`src/rtl/dma_data_receive.sv`:
```
// dma_data_receive: consumer end of the GPU page ring; polls control records, reads pages back
// and checks their payload pattern, publishing the consumed-page count for producer flow control.
module dma_data_receive #(
  parameter int PAGE_SIZE = 2*1024*1024,
  parameter int CTRL_NUM  = 1024
) (
  input  logic         clk,
  input  logic         rstn,
  output logic         axis_dma_read_cmd_valid,
  input  logic         axis_dma_read_cmd_ready,
  output logic [63:0]  axis_dma_read_cmd_address,
  output logic [31:0]  axis_dma_read_cmd_length,
  input  logic         axis_dma_read_data_valid,
  output logic         axis_dma_read_data_ready,
  input  logic [511:0] axis_dma_read_data_data,
  input  logic [63:0]  axis_dma_read_data_keep,
  input  logic         axis_dma_read_data_last,
  input  logic [63:0]  transfer_base_addr,
  input  logic [31:0]  transfer_start_page,
  input  logic [31:0]  transfer_length,
  input  logic [31:0]  transfer_offset,
  input  logic [31:0]  work_page_size,
  input  logic         transfer_start,
  input  logic [31:0]  gpu_write_count,
  output logic [31:0]  gpu_read_count,
  output logic [31:0]  error_cnt,
  output logic [31:0]  error_index,
  output logic         rx_done
);
  localparam int CW = CTRL_NUM > 1 ? $clog2(CTRL_NUM) : 1;
  typedef enum logic [3:0] {IDLE, START, WAIT_AVAIL, CTRL_CMD, CTRL_DATA, DATA_CMD, DATA_DATA, JUDGE, END} state_t;
  state_t state, state_nxt;
  logic start_s1, start_s2, err_seen;
  logic [63:0] ctrl_base, page_base;
  logic [31:0] remain, rec_page, rec_len, beat, remain_nxt;
  logic [CW-1:0] ctrl_idx;
  logic [511:0] d;
  logic start_edge, rd_fire, stale, rec_ok, last_beat, payload_bad, last_bad, unused_ok;
  assign d = axis_dma_read_data_data;
  assign start_edge = start_s1 & ~start_s2;
  assign rd_fire = axis_dma_read_data_valid & axis_dma_read_data_ready;
  // a clear flag or an old ctrl index means the producer has not published this slot yet
  assign stale = ~d[511] | (d[63:32] != 32'(ctrl_idx));
  assign rec_ok = axis_dma_read_data_last & (d[95:64] < work_page_size) & (d[31:0] != '0) &
                  (d[5:0] == '0) & (d[31:0] <= 32'(PAGE_SIZE));
  assign last_beat = beat == (rec_len >> 6) - 32'd1;
  assign payload_bad = d[31:0] != beat + transfer_offset;
  assign last_bad = axis_dma_read_data_last != last_beat;
  assign remain_nxt = remain > rec_len ? remain - rec_len : '0;
  assign unused_ok = &{1'b0, axis_dma_read_data_keep, d[510:96]};
  always_ff @(posedge clk)
    state <= !rstn ? IDLE : state_nxt;
  always_comb begin
    state_nxt = state;
    case (state)
      IDLE:       state_nxt = start_edge ? START : IDLE;
      START:      state_nxt = WAIT_AVAIL;
      WAIT_AVAIL: state_nxt = (gpu_write_count - gpu_read_count) != '0 ? CTRL_CMD : WAIT_AVAIL;
      CTRL_CMD:   state_nxt = axis_dma_read_cmd_ready ? CTRL_DATA : CTRL_CMD;
      CTRL_DATA:  state_nxt = !rd_fire ? CTRL_DATA : stale ? WAIT_AVAIL : rec_ok ? DATA_CMD : END;
      DATA_CMD:   state_nxt = axis_dma_read_cmd_ready ? DATA_DATA : DATA_CMD;
      DATA_DATA:  state_nxt = rd_fire && last_beat ? JUDGE : DATA_DATA;
      JUDGE:      state_nxt = remain_nxt == '0 ? END : WAIT_AVAIL;
      END:        state_nxt = IDLE;
      default:    state_nxt = IDLE;
    endcase
  end
  always_comb begin
    axis_dma_read_cmd_valid = state == CTRL_CMD || state == DATA_CMD;
    axis_dma_read_cmd_address = state == CTRL_CMD ? ctrl_base + (64'(ctrl_idx) << 6) :
                                state == DATA_CMD ? page_base + 64'(rec_page) * 64'(PAGE_SIZE) : '0;
    axis_dma_read_cmd_length = state == CTRL_CMD ? 32'h40 : state == DATA_CMD ? rec_len : '0;
    axis_dma_read_data_ready = state == CTRL_DATA || state == DATA_DATA;
  end
  always_ff @(posedge clk) begin
    if (!rstn) begin
      start_s1 <= 1'b0;
      start_s2 <= 1'b0;
      err_seen <= 1'b0;
      ctrl_base <= '0;
      page_base <= '0;
      remain <= '0;
      rec_page <= '0;
      rec_len <= '0;
      beat <= '0;
      ctrl_idx <= '0;
      gpu_read_count <= '0;
      error_cnt <= '0;
      error_index <= '0;
      rx_done <= 1'b0;
    end else begin
      start_s1 <= transfer_start;
      start_s2 <= start_s1;
      if (state == START) begin
        ctrl_base <= transfer_base_addr;
        page_base <= transfer_base_addr + 64'(transfer_start_page) * 64'(PAGE_SIZE);
        remain <= transfer_length;
        ctrl_idx <= '0;
        error_cnt <= '0;
        error_index <= '0;
        err_seen <= 1'b0;
        rx_done <= 1'b0;
      end
      if (state == CTRL_DATA && rd_fire) begin
        rec_page <= d[95:64];
        rec_len <= d[31:0];
        if (!stale && !rec_ok) error_cnt <= error_cnt + 32'd1;
      end
      if (state == DATA_CMD) beat <= '0;
      if (state == DATA_DATA && rd_fire) begin
        beat <= beat + 32'd1;
        error_cnt <= error_cnt + 32'(payload_bad) + 32'(last_bad);
        if (payload_bad && !err_seen) begin
          error_index <= beat;
          err_seen <= 1'b1;
        end
      end
      if (state == JUDGE) begin
        gpu_read_count <= gpu_read_count + 32'd1;
        remain <= remain_nxt;
        ctrl_idx <= ctrl_idx == CW'(CTRL_NUM - 1) ? '0 : ctrl_idx + 1'b1;
      end
      if (state == END) rx_done <= 1'b1;
    end
  end
endmodule
```
`config.mk`:
```
export PLATFORM = asap7
export DESIGN_NAME = dma_data_receive
export DESIGN_NICKNAME = d
export VERILOG_FILES = /design/src/rtl/dma_data_receive.sv
export SDC_FILE = /design/constraint.sdc
export NUM_CORES = 2
export LEC_CHECK = 0
export BUFFER_PORTS_ARGS = -buffer_cell BUFx2_ASAP7_75t_R
export CORE_UTILIZATION = 30
export CORNER = WC
export DETAILED_ROUTE_END_ITERATION = 8
export SLEW_MARGIN = 20
export SYNTH_ARGS = -nofsm -noshare
export SYNTH_HDL_FRONTEND = slang
export SYNTH_SLANG_ARGS = --single-unit
```
`constraint.sdc`:
```
# times in ps, capacitances in fF
create_clock -name clk -period 1720 [get_ports clk]
set_input_delay 86 -clock clk [delete_from_list [all_inputs] [get_ports clk]]
set_output_delay 86 -clock clk [all_outputs]
set_load 5 [all_outputs]
```
[After elaboration in Yosys (flattened, before gate mapping)]
Index checks and enable logic that the tools add are counted.
Word-level totals
  input bits: 806
  word-level logic and storage cells: 105
  output and inout bits: 195
  bits in registers: 370
Operators by class
  reductions and logical operators: 18
  magnitude comparators: 3
  equal/unequal tests: 13
  multiplexer cells: 34
  bitwise logic cells: 9
  add/subtract/negate cells: 13
Operators with widths (number)
  two-way mux 32 bit: 14
  adder 64 x 53 -> 64 bit: 2
  two-way mux 64 bit: 2
  adder 32 x 1 -> 32 bit, second input constant: 3
  adder 32 x 1 -> 32 bit: 2
  adder 64 x 16 -> 64 bit: 1
  nonzero test 32 bit: 2
  subtractor 32 bit: 2
  adder 32 bit: 1
  equality test 32 bit: 1
  greater-than comparator 32 bit: 1
  less-or-equal comparator 32 x 22 -> 1 bit, second input constant: 1
  zero test 32 bit: 1
  < comparator 32 bit: 1
  inequality test 32 x 10 -> 1 bit: 1
  inequality test 32 bit: 1
  case mux 4 bit (8 select lines): 1
  two-way mux 10 bit: 3
  subtractor 26 x 1 -> 27 bit, second input constant: 1
  equality test 4 x 3 -> 1 bit, second input constant: 4
  two-way mux 4 bit: 4
  adder 10 x 1 -> 10 bit, second input constant: 1
  equality test 10 bit, second input constant: 1
  equality test 4 x 2 -> 1 bit, second input constant: 2
  other kinds (15): 37

[Longest topological paths before layout]
  depth in word-level cells: 10
  depth in mapped cells: 28
  mapped depth without buffers: 24

[Worst setup path before layout]
Ideal clock, no wire load.
  kind: register to register
  start point: register beat[0]
  end point: register error_cnt[22]
  slack: 388.6 ps
  setup time: 27.6 ps
  stages on the path, launching flop included: 29
  period minus slack after synthesis: 1331.4 ps
  path buffers: 5
  data required time: 1692.4 ps
  arrival: 1303.8 ps
  path through: DFFHQNx1 > INVx1 > AND2x2 > FAx1 > INVx1 > MAJx2 > AND2x2 > AO21x1 > AO21x2 > AO32x1 > BUFx3 > OA211x2 > OR3x1 > OA211x2 > OR5x1 > OR5x1 > BUFx3 > BUFx3 > INVx1 > FAx1 > NAND2x1 > OR3x1 > OR3x1 > OR4x1 > BUFx2 > OR3x1 > AO221x1 > OA211x2 > BUFx2
On the way
  word-level cells in the longest chain between the ends: 5
  elaborated cells on any way between the ends: 7
  those cells by class: add/sub: 3; eq/ne: 3; mux: 1
RTL lines
  from (decl): line 35  | logic [31:0] remain, rec_page, rec_len, beat, remain_nxt;
  from (signal assigned): line 111  | beat <= beat + 32'd1;
  adder 32 bit: line 47  | assign payload_bad = d[31:0] != beat + transfer_offset;
  inequality test 32 bit: line 47
  adder 32 x 1 -> 32 bit: line 112  | error_cnt <= error_cnt + 32'(payload_bad) + 32'(last_bad);
  adder 32 x 1 -> 32 bit (*): line 112
  two-way mux 32 bit (*): line 110  | if (state == DATA_DATA && rd_fire) begin
  to (signal assigned): line 107  | if (!stale && !rec_ok) error_cnt <= error_cnt + 32'd1;
  to (signal assigned): line 112
  to (decl): line 26  | output logic [31:0] error_cnt,
Every way passes the cells marked *; elsewhere a longest branch is shown, timed or not.
A chain may end at the register's enable or synchronous reset.

[Final worst setup path]
  start point: register rec_len[7]
  end point: register error_cnt[30]
On the way
  word-level cells in the longest chain between the ends: 5
RTL lines
  from (decl): line 35
  from (signal assigned): line 106  | rec_len <= d[31:0];
  subtractor 26 x 1 -> 27 bit: line 46  | assign last_beat = beat == (rec_len >> 6) - 32'd1;
  equality test 32 bit: line 46
  inequality test 1 bit: line 48  | assign last_bad = axis_dma_read_data_last != last_beat;
  adder 32 x 1 -> 32 bit: line 112
  two-way mux 32 bit: line 110
Every way passes these cells.

==> metrics.txt <==
share of the synthesized area in the top cell type 22.22%; final hold vios 0; First-pass DRT Iterations 4; r2r worst-path depth 21; Post-CTS Resized 0; first-pass GRT wire length roughly 20000 um; # setup viols final 0; Tcrit/Tclk final between 80% and 90%; Least-Margin Pin Slew 240.9 ps; minimum clock period after layout between 1000 and 1500 ps; CP top delay family simple AND/OR/NAND/NOR gates; Critical Path RT between 1500 and 2000 ps; Setup Fix Bufs, Post-CTS 0; count leader, synth BUFx2; fmax about 700 MHz; WL final roughly 14000 um; CP Capture Type flip-flop; startpoint types flip-flop; Hold Path Origin axis_dma_read_data_data[25]; hold path depth 2; relative slew slack between 20 and 25%; # clock sinks 349; DR iter-0 viols approximately 900; Ant. Diodes 0; mean post-synth cell area about 0.12 um2; post-route cell area about 500 um2; DRC viols 0; DP Worst Slack between 200 and 300 ps; Initial Util a little under a third; TritonCTS clock tree built; post-synthesis cell type count 45; Post-DRT Antenna Nets 0; Clock Latency Late Sink 146 ps; cell depth of the worst setup path 21; Final Skew around 17 ps; CTS buffer count 25; crit path kind reg -> reg; H-tree depth 1; hold path endpoint rec_len[25]; CTS clk-pin slew, worst paths between 20 and 30 ps; status finished, final reports clean; buffers and inverters on the worst path 0; worst hold slack slightly below 10 ps; Total Power between 500 and 600 uW; chip height between 40 and 50 um; Hold Path Class in -> reg; ys async rst share 0%; top_reg_cell synth DFFHQNx1; vias in the first global route 32420; total core area roughly 1500 um2; final core utilization about a third; CP max-delay cell DFFHQNx1; pins over their slew limit 0; IO Port Bufs approximately 520; Root Buffer BUFx8; crit-path max cell delay between 100 and 150 ps; sequential area share after synthesis around 22%; Reg-to-Reg End error_cnt[30]; most common library cells after synthesis 446 x BUFx2, 349 x DFFHQNx1, 327 x INVx1; Crit Path Max Fanout 10; I/O pin cnt 1001; worst r2r src rec_len[7]; # rows around 140; Post-Layout Cell Count approximately 4500; syn nets 4712; Post-Place Cells 4345; max-cap violations 0; width of the die just over 40 um; Clock Tree Buf Depth 3; Syn Inst Count between 3000 and 4000; total grt overflow 0; Yosys top cell by area DFFHQNx1; post-route setup slack roughly 290 ps; Die Area roughly 1700 um2; cell leakage power a little under 7000 nW; layout cell share with drive strength beyond 1 between 40% and 50%; worst vdd ir approximately 0.53 mV; critical path, cell by cell AND4x1 -> AND4x1 -> AND5x1 -> AND5x1 -> AND4x1 -> AND2x2 -> XNOR2x2 -> NAND2x1 -> OA211x2 -> AO21x1 -> AND5x1 -> XNOR2x2 -> FAx1 -> NAND2x1 -> OR3x1 -> OR3x1 -> OR4x1 -> OR3x1 -> NOR2x1 -> XNOR2x2 -> AOI211x1; reg2reg setup slack 285 ps; largest net degree at the start of global routing approximately 100; GRT Util Overall under 10%; P per Cell Area approximately 1100 nW/um2; RSZ-0062 raised after global routing false; Wirelength per Cell 3.091 um; post-detail-place hpwl 11050 um; Filler Cells Inserted roughly 7200; Setup TNS 0 ps; Final Net Count slightly below 5000; synthesis-stage register bit count 349; mapped cell area roughly 460 um2; Vias/cell just over 8; area grow syn2layout 8.823%; placed cell area ~480 um2; GPL Wtd Cong about 0.60; Worst EP arrival around 1600 ps; Vias around 37000; Synth area leaders DFFHQNx1 22%, XNOR2x2 8.6%, OA211x2 8.1%; Yosys warnings 1
## cell type report
cell class / count / area, um2 / area share [%]
sequential: 349 / 101.8 / 20.41
timing repair buffer: 680 / 51.66 / 10.36
inverter: 327 / 14.32 / 2.872
clock buffer: 31 / 9.419 / 1.889
tap: 361 / 10.53 / 2.112
multi-input combinational: 2764 / 308.5 / 61.88
clock inverter: 14 / 2.362 / 0.4738
## worst max path at each step
stage                     from  slack (ps)            end
floorplan              beat[0]         389  error_cnt[22]
global placement    rec_len[7]         299  error_cnt[30]
detailed placement  rec_len[7]         294  error_cnt[30]
CTS                 rec_len[7]         290  error_cnt[30]
global route        rec_len[7]         242  error_cnt[30]
finish              rec_len[7]         285  error_cnt[30]
## per-layer routing
metal | vias up | GRT usage (%) | wire [um]
M5 | 2 | 1.983 | 474
M4 | 301 | 3.861 | 1747
M7 | - | 0 | 0
M1 | 13900 | - | -
M6 | 2 | 0 | 0
M2 | 20420 | 23.12 | 5680
M3 | 2191 | 17.57 | 6088
## worst reg2reg max path, stage by stage (launching register included)
cell	delay, ps
DFFHQNx1	140
AND4x1	92
AND4x1	66
AND5x1	82
AND5x1	77
AND4x1	68
AND2x2	45
XNOR2x2	56
NAND2x1	15
OA211x2	43
AO21x1	23
AND5x1	69
XNOR2x2	68
FAx1	72
NAND2x1	47
OR3x1	80
OR3x1	76
OR4x1	112
OR3x1	77
NOR2x1	22
XNOR2x2	56
AOI211x1	21
## logic make-up (layout without fill, tap and decap cells)
family	count (synthesis)	after routing	share of synthesized area [%]
xor gates and xnor gates	431	431	15.10
DFF	349	349	22.22
buffers and inverters	784	1052	10.45
and+or+nand+nor	1227	1227	24.50
adders and majority gates	129	129	3.838
AOI/OAI and AO/OA	977	977	23.90
## cells in the final DEF, fill, tap and decap left out, types with 7 or more instances in the layout
cell	Yosys	final
AND5x1	26	26
OA22x2	7	7
DFFHQNx1	349	349
OAI21x1	68	68
AOI21x1	48	48
AO221x1	37	37
NAND3x1	8	8
AOI211x1	12	12
BUFx5	0	7
NAND2x1	264	264
AND2x2	208	208
AO32x1	52	52
MAJx2	120	120
OA21x2	113	113
OR4x1	70	70
OR2x2	132	132
AND3x1	168	168
INVx1	327	326
OR3x1	136	136
BUFx2	446	657
XNOR2x2	245	245
OA211x2	317	317
BUFx16f	0	26
NOR2x1	96	96
AO21x1	259	259
AO22x1	26	26
FAx1	9	9
OR5x1	35	35
OAI22x1	8	8
XOR2x2	183	183
AND4x1	79	79
## flip-flops by register name, indices dropped and copies added (netlist names)
register	cells
rec_page	32
error_cnt	32
err_seen	1
gpu_read_count	32
start_s1	1
page_base	43
start_s2	1
remain	32
rec_len	32
rx_done	1
beat	32
error_index	32
ctrl_base	64
ctrl_idx	10
state	4
## power by group
part           internal, mW  leakage [nW]  switching (mW)
logic                0.0920          5690          0.0714
registers             0.204           895          0.0111
clock network        0.0968           234          0.0826
## timing repair
action	in CTS	in global routing
endpoints found under the setup margin	0	0
hold buffers	129	0
endpoints found under the hold margin	130	0
Note: power is estimated with default switching activity, not from simulation.
